File: config.mk
export PLATFORM = ihp-sg13g2
export DESIGN_NAME = switch_mcu_alu_shift_unit
export DESIGN_NICKNAME = d
export VERILOG_FILES = /design/src/rtl/switch_mcu_alu_shift_unit.sv
export SDC_FILE = /design/constraint.sdc
export NUM_CORES = 1
export LEC_CHECK = 0
export BUFFER_PORTS_ARGS = -buffer_cell sg13g2_buf_4
export CORE_MARGIN = 24
export CORE_UTILIZATION = 47
export CTS_CLUSTER_DIAMETER = 80
export DETAILED_ROUTE_END_ITERATION = 10
export GPL_ROUTABILITY_DRIVEN = 0
export PLACE_DENSITY = 0.78
export SYNTH_ARGS = -nofsm -noshare
export SYNTH_HDL_FRONTEND = slang
export SYNTH_SLANG_ARGS = --single-unit
File: constraint.sdc
create_clock -name in_clk -period 1.1 [get_ports in_clk]
set_input_delay 0 -clock in_clk [delete_from_list [all_inputs] [get_ports in_clk]]
set_output_delay 0 -clock in_clk [all_outputs]
set_load 0.02 [all_outputs]
File: src/rtl/switch_mcu_alu_shift_unit.sv
// switch_mcu_alu_shift_unit
//   Multi-cycle shift execution unit (SLL/SRL/SRA and immediate forms).
//   Reads rs1 (and rs2 for register forms) through the register-file read
//   ports, shifts STEP bits per cycle, and writes the result back through
//   the write port. All outputs are registered.
//
// Ports
//   in_clk, in_rst           clock (rising edge), async active-low reset
//   in_en                    unit enable; low aborts any operation
//   in_start                 start pulse, honoured only in IDLE with in_en=1
//   in_op                    00 SLL, 01 SRL, 11 SRA, 10 reserved
//   in_src_imm               1: shamt from in_imm_type_i, 0: shamt from rs2
//   in_imm_type_i            I-type immediate (low SHAMT_W bits used)
//   in_rs1/in_rs2/in_rd      register indices
//   in_rdata_1/in_rdata_2    read data (valid one cycle after read enable)
//   out_raddr_*/out_ren_*    read ports 1/2
//   out_waddr/out_wen/out_wdata  write port
//   out_busy                 high in every state except IDLE
//   out_done                 one-cycle completion pulse
//
// state   | meaning
// --------+--------------------------------------------------------------
// IDLE    | waiting for a start
// RD      | read enables asserted towards the register file
// CAP     | read data returned; capture operand and shift amount
// SHIFT   | shift by min(STEP, remaining) per cycle
// WB      | write result (unless rd=x0 or reserved op), pulse done

module switch_mcu_alu_shift_unit #(
    parameter int XLEN    = 32,
    parameter int SHAMT_W = 5,
    parameter int STEP    = 1
) (
    input  logic               in_clk,
    input  logic               in_rst,
    input  logic               in_en,
    input  logic               in_start,
    input  logic [1:0]         in_op,
    input  logic               in_src_imm,
    input  logic [11:0]        in_imm_type_i,
    input  logic [4:0]         in_rs1,
    input  logic [4:0]         in_rs2,
    input  logic [4:0]         in_rd,
    input  logic [XLEN-1:0]    in_rdata_1,
    input  logic [XLEN-1:0]    in_rdata_2,
    output logic [4:0]         out_raddr_1,
    output logic               out_ren_1,
    output logic [4:0]         out_raddr_2,
    output logic               out_ren_2,
    output logic [4:0]         out_waddr,
    output logic               out_wen,
    output logic [XLEN-1:0]    out_wdata,
    output logic               out_busy,
    output logic               out_done
);

    typedef enum logic [2:0] {
        ST_IDLE  = 3'd0,
        ST_RD    = 3'd1,
        ST_CAP   = 3'd2,
        ST_SHIFT = 3'd3,
        ST_WB    = 3'd4
    } state_t;

    localparam logic [1:0] OP_SLL = 2'b00;
    localparam logic [1:0] OP_SRL = 2'b01;
    localparam logic [1:0] OP_RSV = 2'b10;

    localparam logic [SHAMT_W:0] STEP_W = (SHAMT_W + 1)'(STEP);

    state_t               state_q, state_d;
    logic [1:0]           op_q, op_d;
    logic                 src_imm_q, src_imm_d;
    logic [SHAMT_W-1:0]   imm_sh_q, imm_sh_d;
    logic [4:0]           rd_q, rd_d;
    logic [XLEN-1:0]      opnd_q, opnd_d;
    logic [SHAMT_W-1:0]   rem_q, rem_d;

    logic [4:0]           raddr_1_d, raddr_2_d, waddr_d;
    logic                 ren_1_d, ren_2_d, wen_d, busy_d, done_d;
    logic [XLEN-1:0]      wdata_d;

    logic [SHAMT_W-1:0]   cap_sh;
    logic [SHAMT_W:0]     rem_ext;
    logic [SHAMT_W:0]     amt;

    logic                 unused_bits;
    assign unused_bits = &{1'b0, in_imm_type_i[11:SHAMT_W], in_rdata_2[XLEN-1:SHAMT_W]};

    assign cap_sh  = src_imm_q ? imm_sh_q : in_rdata_2[SHAMT_W-1:0];
    assign rem_ext = {1'b0, rem_q};
    // Last iteration may need fewer than STEP bits.
    assign amt     = (rem_ext < STEP_W) ? rem_ext : STEP_W;

    always_comb begin
        state_d   = state_q;
        op_d      = op_q;
        src_imm_d = src_imm_q;
        imm_sh_d  = imm_sh_q;
        rd_d      = rd_q;
        opnd_d    = opnd_q;
        rem_d     = rem_q;
        raddr_1_d = '0;
        raddr_2_d = '0;
        ren_1_d   = 1'b0;
        ren_2_d   = 1'b0;
        waddr_d   = '0;
        wen_d     = 1'b0;
        wdata_d   = '0;
        done_d    = 1'b0;
        busy_d    = 1'b0;

        case (state_q)
            ST_IDLE: begin
                if (in_start) begin
                    state_d   = ST_RD;
                    op_d      = in_op;
                    src_imm_d = in_src_imm;
                    imm_sh_d  = in_imm_type_i[SHAMT_W-1:0];
                    rd_d      = in_rd;
                    ren_1_d   = 1'b1;
                    raddr_1_d = in_rs1;
                    if (!in_src_imm) begin
                        ren_2_d   = 1'b1;
                        raddr_2_d = in_rs2;
                    end
                end
            end
            ST_RD: begin
                state_d = ST_CAP;
            end
            ST_CAP: begin
                opnd_d = in_rdata_1;
                rem_d  = cap_sh;
                if (op_q == OP_RSV || cap_sh == '0) begin
                    state_d = ST_WB;
                end else begin
                    state_d = ST_SHIFT;
                end
            end
            ST_SHIFT: begin
                case (op_q)
                    OP_SLL:  opnd_d = opnd_q << amt;
                    OP_SRL:  opnd_d = opnd_q >> amt;
                    default: opnd_d = $unsigned($signed(opnd_q) >>> amt);
                endcase
                rem_d = rem_q - amt[SHAMT_W-1:0];
                if (rem_d == '0) begin
                    state_d = ST_WB;
                end
            end
            ST_WB: begin
                state_d = ST_IDLE;
            end
            default: begin
                state_d = ST_IDLE;
            end
        endcase

        // Disable wins over everything, including a start in the same cycle.
        if (!in_en) begin
            state_d   = ST_IDLE;
            ren_1_d   = 1'b0;
            ren_2_d   = 1'b0;
            raddr_1_d = '0;
            raddr_2_d = '0;
        end

        // Outputs are registered, so the WB outputs are set on the edge
        // that enters WB, using the operand value being loaded that edge.
        if (state_d == ST_WB) begin
            done_d = 1'b1;
            if (rd_q != 5'd0 && op_q != OP_RSV) begin
                wen_d   = 1'b1;
                waddr_d = rd_q;
                wdata_d = opnd_d;
            end
        end

        busy_d = (state_d != ST_IDLE);
    end

    always_ff @(posedge in_clk or negedge in_rst) begin
        if (!in_rst) begin
            state_q     <= ST_IDLE;
            op_q        <= '0;
            src_imm_q   <= 1'b0;
            imm_sh_q    <= '0;
            rd_q        <= '0;
            opnd_q      <= '0;
            rem_q       <= '0;
            out_raddr_1 <= '0;
            out_ren_1   <= 1'b0;
            out_raddr_2 <= '0;
            out_ren_2   <= 1'b0;
            out_waddr   <= '0;
            out_wen     <= 1'b0;
            out_wdata   <= '0;
            out_busy    <= 1'b0;
            out_done    <= 1'b0;
        end else begin
            state_q     <= state_d;
            op_q        <= op_d;
            src_imm_q   <= src_imm_d;
            imm_sh_q    <= imm_sh_d;
            rd_q        <= rd_d;
            opnd_q      <= opnd_d;
            rem_q       <= rem_d;
            out_raddr_1 <= raddr_1_d;
            out_ren_1   <= ren_1_d;
            out_raddr_2 <= raddr_2_d;
            out_ren_2   <= ren_2_d;
            out_waddr   <= waddr_d;
            out_wen     <= wen_d;
            out_wdata   <= wdata_d;
            out_busy    <= busy_d;
            out_done    <= done_d;
        end
    end

endmodule

==> flow_metrics.env, run 1 <==
export IMPL_crit_required_ns=1.32
export IMPL_outcome="complete, but fails checks"
export IMPL_pin_count=150
export IMPL_clk_latency_ns=0.34
export IMPL_p_int_w=0.00901
export IMPL_synth_ff_type="dfrbpq_1"
export IMPL_leakagePower_nw=421
export IMPL_finalPower_w=0.0116
export IMPL_worstSetupPathType="reg2reg"
export IMPL_synth_largest_area_cell="dfrbpq_1"
export IMPL_p_per_area_nw_per_um2=934
export IMPL_cts_buffers=17
export IMPL_relSlewSlack_pct=90.3
export IMPL_tapcell_inserted=0
export IMPL_cts_tree="built"
export IMPL_critical_path_max_stage_delay_ns=0.25
export IMPL_synthCells=409
export IMPL_cts_root_buffer="buf_4"
export IMPL_hp_class="in2reg"
export IMPL_slowest_stage="a221oi_1"
export IMPL_syn_area_per_cell_um2=20.3
export IMPL_finalHoldViolCount=0
export IMPL_cp_top_family="compound AO/OA/AOI/OAI gates"
export IMPL_yosysSeqAreaShare_pct=61.3
export IMPL_pwr_share_comb_pct=24.8
export IMPL_path_clk_slew_ns=0.04
export IMPL_hpwlAfterDp_um=14500
export IMPL_die_h_um=181
export IMPL_clock_path_buffers=2
export IMPL_slew_viol_final=0
export IMPL_final_min_clock_period_ns=1.22
export IMPL_worstSetupEndpointType="register"
export IMPL_fin_setup_tns_ns=-3.53
export IMPL_portBuffers=115
export IMPL_antenna_cells=0
export IMPL_vdd_drop_max_uv=14200
export IMPL_drive_gt1_share_pct=28.4
export IMPL_rows=34
export IMPL_die_w_um=181
export IMPL_synthTopCellsByCount="dfrbpq_1 (104), nand3_1 (52), mux2_1 (49)"
export IMPL_grt_pass1_wl_um=30400
export IMPL_clock_power_share_pct=17.3
export IMPL_worstPathMaxFanout=7
export IMPL_finalNetCount=785
export IMPL_initial_core_util_pct=48.8
export IMPL_setup_slack_ns=-0.118
export IMPL_ant_nets=0
export IMPL_violations="fanout limit, setup timing"
export IMPL_avgRoutedWirePerCell_um=28.9
export IMPL_fin_crit_sh_pct=111
export IMPL_synth_nets=507
export IMPL_pwr_share_seq_pct=57.9
export IMPL_clock_skew_ns=0.00586
export IMPL_first_iter_violations=178
export IMPL_ys_types=25
export IMPL_synth_area_um2=8310
export IMPL_track_usage_pct=8.11
export IMPL_yosysTopAreaCellShare_pct=61.3
export IMPL_yosysMostFrequentCell="dfrbpq_1"
export IMPL_htreeDepth=4
export IMPL_vias=4111
export IMPL_synth_area_leaders="dfrbpq_1 (61%), mux2_1 (11%), nand3_1 (5.7%)"
export IMPL_setup_violations=54
export IMPL_viasPerCell=5.93
export IMPL_critPathArrivalTime_ns=1.44
export IMPL_ys_warnings_count=1
export IMPL_ys_ff_latch=104
export IMPL_drt_pass1_iter_count=4
export IMPL_rsz0062_at_grt="true"
export IMPL_grt_max_degree=17
export IMPL_cap_violations=0
export IMPL_netSwitchingFraction_pct=22.4
export IMPL_start_kind="register"
export IMPL_grt_overflow_total=0
export IMPL_path_cells="nor3_1 > a22oi_1 > a221oi_1 > nand2_2 > buf_2 > buf_8 > a21oi_1"
export IMPL_die_area_um2=32700
export IMPL_area_growth_pct=49.8
export IMPL_grt_pass1_vias=4157
export IMPL_drcViolationCount=0
export IMPL_clock_sinks=104
export IMPL_path_buf_inv=2
export IMPL_p_sw_w=0.00260
export IMPL_antenna_found_initial=0
export IMPL_routed_wl_um=20000
export IMPL_fp_coreArea_um2=17000
export IMPL_drv_fanout=1
export IMPL_fmax_mhz=821
export IMPL_worst_pin_slew_ns=0.243
[registers in the layout, indices dropped and copies added (netlist names)]
name,flops
out_done,1
src_imm_q,1
opnd_q,32
out_wdata,32
imm_sh_q,5
out_ren_2,1
op_q,2
out_busy,1
out_wen,1
out_raddr_2,5
rem_q,5
out_raddr_1,5
out_ren_1,1
rd_q,5
state_q,2
out_waddr,5
[worst reg2reg max path, delay by kind of cell (launching register included)]
family          cells  stage delay [ns]
simple gates        2             0.26
compound gates      3             0.43
buf+inv             2             0.21
flops               1             0.20
[stage by stage]
| stage | hold slack [ns] | std cells | utilization [%] | instance area (µm²) | worst slack (ns) |
|---|---|---|---|---|---|
| floorplan | 0.0865 | 409 | - | 8340 | -0.0702 |
| global placement | 0.150 | 588 | 62.6 | 10700 | -0.0398 |
| detailed placement | 0.151 | 588 | 62.6 | 10700 | -0.0963 |
| CTS | 0.000372 | 679 | 71.6 | 12200 | -0.0656 |
| global route | 0.166 | 693 | 73.1 | 12400 | -0.184 |
| finish | 0.191 | 693 | 73.1 | 12400 | -0.118 |
[power groups by stage]
| stage | registers, W | logic (W) | clock network [W] |
|---|---|---|---|
| 2_1_floorplan | 0.00669 | 0.00153 | 0 |
| 6_report | 0.00673 | 0.00288 | 0.00201 |
| 5_1_grt | 0.00680 | 0.00312 | 0.00218 |
| 3_5_place_dp | 0.00677 | 0.00246 | 0 |
| 3_3_place_gp | 0.00674 | 0.00241 | 0 |
| 4_1_cts | 0.00671 | 0.00266 | 0.00205 |
[per-layer routing]
layer / routed length, µm / track usage [%] / up-vias
Metal1: - / - / 2099
Metal2: 10900 / 21.3 / 1913
Metal3: 8570 / 12.2 / 97
Metal4: 565 / 0.0406 / 2
Metal5: 13 / 0 / -
[final cells by class]
class / count / area, µm²
clock buffer: 17 / 392
multi-input combinational: 270 / 3000
timing repair buffer: 286 / 3860
clock inverter: 8 / 43.5
sequential: 104 / 5100
inverter: 8 / 50.8
fill: 659 / 4580
[cell usage in the layout, fill, tap and decap left out, types with 2 or more instances in the layout]
cell	synthesis	routed
buf_8	2	31
nor2_1	11	8
buf_4	3	124
buf_2	3	20
inv_1	7	14
buf_1	19	64
nand2_2	1	2
and2_1	33	32
dfrbpq_1	104	103
dlygate4sd3_1	0	63
nor3_2	0	3
o21ai_1	11	11
mux2_1	49	49
a21oi_2	0	7
nor3_1	6	3
nor2_2	0	3
a22oi_1	38	38
nand2_1	35	34
nand3_1	52	52
a21oi_1	22	15
nor2b_1	3	3
[what timing repair did]
item	CTS	global route
pin swaps	20	36
endpoints found under the hold margin	96	10
gates resized for setup	9	25
setup buffers	5	15
endpoints found under the setup margin	51	74
hold buffers	62	1
[kinds of logic after synthesis]
| group | share of synthesized area (%) |
|---|---|
| simple gates | 15.4 |
| mux | 10.7 |
| buf+inv | 3.67 |
| flops | 61.3 |
| compound gates | 8.90 |
[path summary, 6_finish.rpt]
check	cells after the start	from	slack, ns	endpoint
min	3	in_rs2[0]	0.19	out_raddr_2[0]
min reg2reg	1	rd_q[2]	0.30	out_waddr[2]
max reg2reg	7	src_imm_q	-0.12	out_wdata[19]
min in group asynchronous	3	in_rst	0.38	rem_q[1]
max	7	src_imm_q	-0.12	out_wdata[19]
max in group asynchronous	4	in_rst	0.42	out_wdata[18]
No activity file was read; power rests on OpenSTA's default activity.
==> inputs of run 2 (changes only) <==
- CORE_ASPECT_RATIO: default -> 0.9
- SKIP_LAST_GASP: default -> 1
==> flow_metrics.env, run 2 (synthesis results as in run 1) <==
export IMPL_outcome="complete, but fails checks"
export IMPL_violations="fanout limit, setup timing"
export IMPL_wl_metal2_um=11700
export IMPL_setup_worst_path_end="out_wdata[2]"
export IMPL_rsz0062_at_grt="true"
export IMPL_r2r_end="out_wdata[2]"
export IMPL_slew_viol_final=0
export IMPL_track_usage_pct=8.57
export IMPL_worst_pin_slew_ns=0.242
export IMPL_fin_setup_tns_ns=-1.60
export IMPL_clock_power_share_pct=25.9
export IMPL_final_min_clock_period_ns=1.16
export IMPL_drcViolationCount=0
export IMPL_top_layer_used="Metal5"
export IMPL_pwr_share_seq_pct=51.5
export IMPL_vdd_drop_max_uv=12900
export IMPL_clock_path_buffers=2
export IMPL_pwr_share_comb_pct=22.6
export IMPL_relSlewSlack_pct=90.3
export IMPL_htreeDepth=4
export IMPL_grt_overflow_total=0
export IMPL_clock_skew_ns=0.0144
export IMPL_viasPerCell=6.20
export IMPL_worstPathMaxFanout=6
export IMPL_leakagePower_nw=403
export IMPL_die_h_um=174
export IMPL_wl_metal4_um=1180
export IMPL_first_iter_violations=308
export IMPL_grt_max_degree=17
export IMPL_clock_sinks=104
export IMPL_fin_crit_sh_pct=105
export IMPL_stdcell_count=696
export IMPL_p_per_area_nw_per_um2=1030
export IMPL_fp_coreArea_um2=16900
export IMPL_rows=32
export IMPL_hp_class="in2reg"
export IMPL_seq_area_um2=5110
export IMPL_setup_violations=49
export IMPL_path_clk_slew_ns=0.03
export IMPL_p_int_w=0.0102
export IMPL_vias=4317
export IMPL_cts_buffers=17
export IMPL_ant_nets=0
export IMPL_worstSetupEndpointType="register"
export IMPL_worstSetupPathType="reg2reg"
export IMPL_stdcell_area_um2=12800
export IMPL_cts_root_buffer="buf_8"
export IMPL_metal3_length_um=8990
export IMPL_final_common_cell="buf_4"
export IMPL_grt_pass1_wl_um=31900
export IMPL_hpwlAfterDp_um=14900
export IMPL_largestRegisters="opnd_q (32), out_wdata (32)"
export IMPL_die_w_um=188
export IMPL_finalPower_w=0.0132
export IMPL_multiInputGateArea_um2=3010
export IMPL_routed_wl_um=21900
export IMPL_start_kind="register"
export IMPL_area_growth_pct=54.5
export IMPL_tapcell_inserted=0
export IMPL_num_fill_cells=613
export IMPL_initial_core_util_pct=49.2
export IMPL_drt_pass1_iter_count=4
export IMPL_startpoint="rem_q[1]"
export IMPL_pin_count=150
export IMPL_finalHoldViolCount=0
export IMPL_layout_common_cells="buf_4 (126), dfrbpq_1 (98), buf_1 (70)"
export IMPL_grt_pass1_vias=4335
export IMPL_portBuffers=115
export IMPL_netSwitchingFraction_pct=22.8
export IMPL_drive_gt1_share_pct=30.2
export IMPL_antenna_cells=0
export IMPL_clk_latency_ns=0.30
export IMPL_setup_slack_ns=-0.0597
export IMPL_regToRegSetupSlack_ns=-0.06
export IMPL_p_sw_w=0.00300
export IMPL_crit_required_ns=1.28
export IMPL_cap_violations=0
export IMPL_fmax_mhz=862
export IMPL_drv_fanout=1
export IMPL_antenna_found_initial=0
export IMPL_critPathArrivalTime_ns=1.33
export IMPL_crit_reg2reg_launch="rem_q[1]"
export IMPL_finalNetCount=781
export IMPL_place_area_um2=10700
export IMPL_post_place_cells=595
export IMPL_die_area_um2=32800
export IMPL_cts_tree="built"
export IMPL_avgRoutedWirePerCell_um=31.4
export IMPL_reg2reg_depth=7
-- run 2: cell count changes in the layout (fill, tap and decap cells not counted), sizes merged --
cell         delta
buf             +9
dlygate4sd3     -6
-- run 2: worst min path at each step --
stage                       start        endpoint  depth (start not counted)
global route        in_rdata_1[0]    out_wdata[0]                          4
detailed placement      in_rs1[0]  out_raddr_1[0]                          2
global placement        in_rs1[4]  out_raddr_1[4]                          2
CTS                 in_rdata_2[3]        rem_q[3]                          4
finish              in_rdata_2[4]        rem_q[4]                          4
floorplan               in_rs1[0]  out_raddr_1[0]                          1
-- run 2: area by class of cell --
cell class                 instances  area share, %
timing repair buffer             282           29.7
inverter                           8          0.453
clock buffer                      24           6.24
multi-input combinational        270           23.5
clock inverter                     8          0.339
sequential                       104           39.8
-- run 2: critical path, cell delays in order, from the launching register on --
cell and delay [ns]:
dfrbpq_2 0.19, buf_8 0.08, nor3_2 0.17, and2_2 0.19, buf_4 0.13, nand3_1 0.11, nand3_1 0.08, and2_1 0.10
-- run 2: timing repair --
item	4_1_cts	5_1_grt
gates resized for setup	17	41
hold buffers	57	0
setup buffers	9	7
setup endpoints to repair	43	63
pin swaps	15	31
endpoints found under the hold margin	76	0
-- run 2: metal layers --
metal | vias to the layer above | GRT usage [%]
Metal3 | 186 | 12.7
Metal2 | 2022 | 22.7
Metal4 | 5 | 0.0404
Metal5 | - | 0
Metal1 | 2104 | -
-- run 2: power by group through the flow --
stage	combinational, W	clock [W]	sequential [W]
detailed placement	0.00248	0	0.00677
finish	0.00297	0.00341	0.00679
CTS	0.00270	0.00343	0.00674
global placement	0.00241	0	0.00674
global route	0.00319	0.00359	0.00686
floorplan	0.00153	0	0.00669
-- run 2: per-stage QoR --
step	hold slack [ns]	util [%]	worst slack, ns
floorplan	0.0865	-	-0.0702
global placement	0.151	63.1	-0.0523
detailed placement	0.151	63.1	-0.0982
CTS	0.0153	74.4	-0.0200
global route	0.0213	75.9	-0.126
finish	0.0273	75.9	-0.0597
==> inputs of run 3 (changes only) <==
- CORE_UTILIZATION: 47 -> 48
- CTS_BUF_LIST: default -> sg13g2_buf_4
- PLACE_DENSITY: 0.78 -> 0.79
==> flow_metrics.env, run 3 (synthesis results as in run 1) <==
export IMPL_outcome="complete, but fails checks"
export IMPL_violations="fanout limit, setup timing"
export IMPL_grt_overflow_total=0
export IMPL_avgRoutedWirePerCell_um=28.9
export IMPL_rsz0062_at_grt="true"
export IMPL_stdcell_area_um2=12300
export IMPL_fp_coreArea_um2=16700
export IMPL_finalNetCount=778
export IMPL_die_h_um=173
export IMPL_place_area_um2=10600
export IMPL_clock_sinks=104
export IMPL_worst_pin_slew_ns=0.232
export IMPL_grt_max_degree=17
export IMPL_hp_class="in2reg"
export IMPL_p_per_area_nw_per_um2=893
export IMPL_critPathArrivalTime_ns=1.40
export IMPL_viasPerCell=5.92
export IMPL_multiInputGateArea_um2=2990
export IMPL_post_place_cells=586
export IMPL_worstSetupPathType="reg2reg"
export IMPL_use_metal2_pct=21.9
export IMPL_cp_top_family="compound AO/OA/AOI/OAI gates"
export IMPL_drive_gt1_share_pct=29.4
export IMPL_pwr_share_comb_pct=26.2
export IMPL_layout_common_cells="buf_4 (138), dfrbpq_1 (100), dlygate4sd3_1 (59)"
export IMPL_pwr_share_seq_pct=61.1
export IMPL_p_sw_w=0.00253
export IMPL_grt_pass1_wl_um=30100
export IMPL_rows=32
export IMPL_grt_pass1_vias=4258
export IMPL_hpwlAfterDp_um=14700
export IMPL_relSlewSlack_pct=90.7
export IMPL_vias=4059
export IMPL_leakagePower_nw=407
export IMPL_path_buf_inv=3
export IMPL_metal4_usage_pct=0.128
export IMPL_final_min_clock_period_ns=1.22
export IMPL_antenna_cells=0
export IMPL_setup_slack_ns=-0.120
export IMPL_path_clk_slew_ns=0.05
export IMPL_first_iter_violations=238
export IMPL_ant_nets=0
export IMPL_clock_power_share_pct=12.6
export IMPL_drcViolationCount=0
export IMPL_pin_count=150
export IMPL_stdcell_count=686
export IMPL_portBuffers=115
export IMPL_setup_violations=51
export IMPL_num_fill_cells=646
export IMPL_critical_path_max_stage_delay_ns=0.24
export IMPL_metal3_usage_pct=12.5
export IMPL_tapcell_inserted=0
export IMPL_clock_skew_ns=0.00970
export IMPL_htreeDepth=4
export IMPL_drt_pass1_iter_count=5
export IMPL_cap_violations=0
export IMPL_seq_area_um2=5100
export IMPL_cts_tree="built"
export IMPL_netSwitchingFraction_pct=23.0
export IMPL_finalHoldViolCount=0
export IMPL_die_w_um=187
export IMPL_vdd_drop_max_uv=13400
export IMPL_fmax_mhz=819
export IMPL_fin_crit_sh_pct=111
export IMPL_track_usage_pct=8.36
export IMPL_crit_required_ns=1.28
export IMPL_routed_wl_um=19800
export IMPL_p_int_w=0.00847
export IMPL_cts_root_buffer="buf_4"
export IMPL_area_growth_pct=48.3
export IMPL_slowest_stage="a221oi_1"
export IMPL_path_cells="nor4_2 > a22oi_1 > a221oi_1 > nand2_2 > buf_8 > buf_1 > buf_8 > nor2_2"
export IMPL_die_area_um2=32300
export IMPL_worstSetupEndpointType="register"
export IMPL_final_common_cell="buf_4"
export IMPL_largestRegisters="opnd_q (32), out_wdata (32)"
export IMPL_clk_latency_ns=0.30
export IMPL_clock_path_buffers=2
export IMPL_drv_fanout=1
export IMPL_grt_busiest_layer="Metal2"
export IMPL_worstPathMaxFanout=5
export IMPL_start_kind="register"
export IMPL_antenna_found_initial=0
export IMPL_slew_viol_final=0
export IMPL_cts_buffers=17
export IMPL_critPathMostFrequentCell="buf_8"
export IMPL_initial_core_util_pct=49.7
==> run 3: layout make-up <==
| cell class | count | share of cell area (%) |
|---|---|---|
| flip-flops and latches | 104 | 41.4 |
| repair buffers | 279 | 31.3 |
| multi-input cells | 270 | 24.3 |
| clock inverters | 8 | 0.354 |
| clock buffers | 17 | 2.00 |
| inverters | 8 | 0.589 |
==> run 3: tightest hold or removal path, cell delays in order <==
cell and delay (ns):
buf_4 0.07, mux2_1 0.09, a22oi_1 0.07, inv_1 0.03
==> run 3: final timing paths <==
kind | from | to | slack [ns] | depth (start not counted)
worst max-delay path | imm_sh_q[0] | out_waddr[3] | -0.12 | 8
worst min-delay path | in_rdata_2[4] | rem_q[4] | 0.03 | 4
worst max register to register | imm_sh_q[0] | out_waddr[3] | -0.12 | 8
worst min register to register | rd_q[0] | out_waddr[0] | 0.30 | 1
max in group asynchronous | in_rst | out_wdata[12] | 0.38 | 4
min in group asynchronous | in_rst | out_done | 0.37 | 3
==> run 3: power groups by stage <==
stage               Sequential, W  Clock, W  Combinational (W)
floorplan                 0.00669         0            0.00153
global placement          0.00673         0            0.00239
detailed placement        0.00677         0            0.00245
CTS                       0.00670   0.00142            0.00266
global route              0.00679   0.00156            0.00314
finish                    0.00672   0.00139            0.00288
==> run 3: routing by layer <==
metal | vias to the layer above | wire (µm)
Metal2 | 1830 | 10500
Metal4 | 0 | 839
Metal5 | - | 0
Metal1 | 2086 | -
Metal3 | 143 | 8520
==> run 3: stage by stage <==
stage / setup slack, ns / power [W] / TNS (ns) / hold WS (ns) / utilization (%)
after detailed placement: -0.112 / 0.00921 / -2.94 / 0.150 / 63.2
after floorplan: -0.0702 / 0.00822 / -1.79 / 0.0865 / -
after CTS: -0.0870 / 0.0108 / -2.04 / 0.000980 / 71.2
final: -0.120 / 0.0110 / -3.63 / 0.0287 / 73.7
after global placement: -0.0856 / 0.00912 / -2.20 / 0.150 / 63.2
after global routing: -0.201 / 0.0115 / -8.39 / 0.000291 / 73.7
==> run 3: timing repair <==
item / in CTS / in global routing
hold endpoints to repair: 76 / 4
gates resized for setup: 14 / 50
pin swaps: 14 / 41
setup buffers: 8 / 11
hold buffers: 55 / 4
setup endpoints to repair: 55 / 91
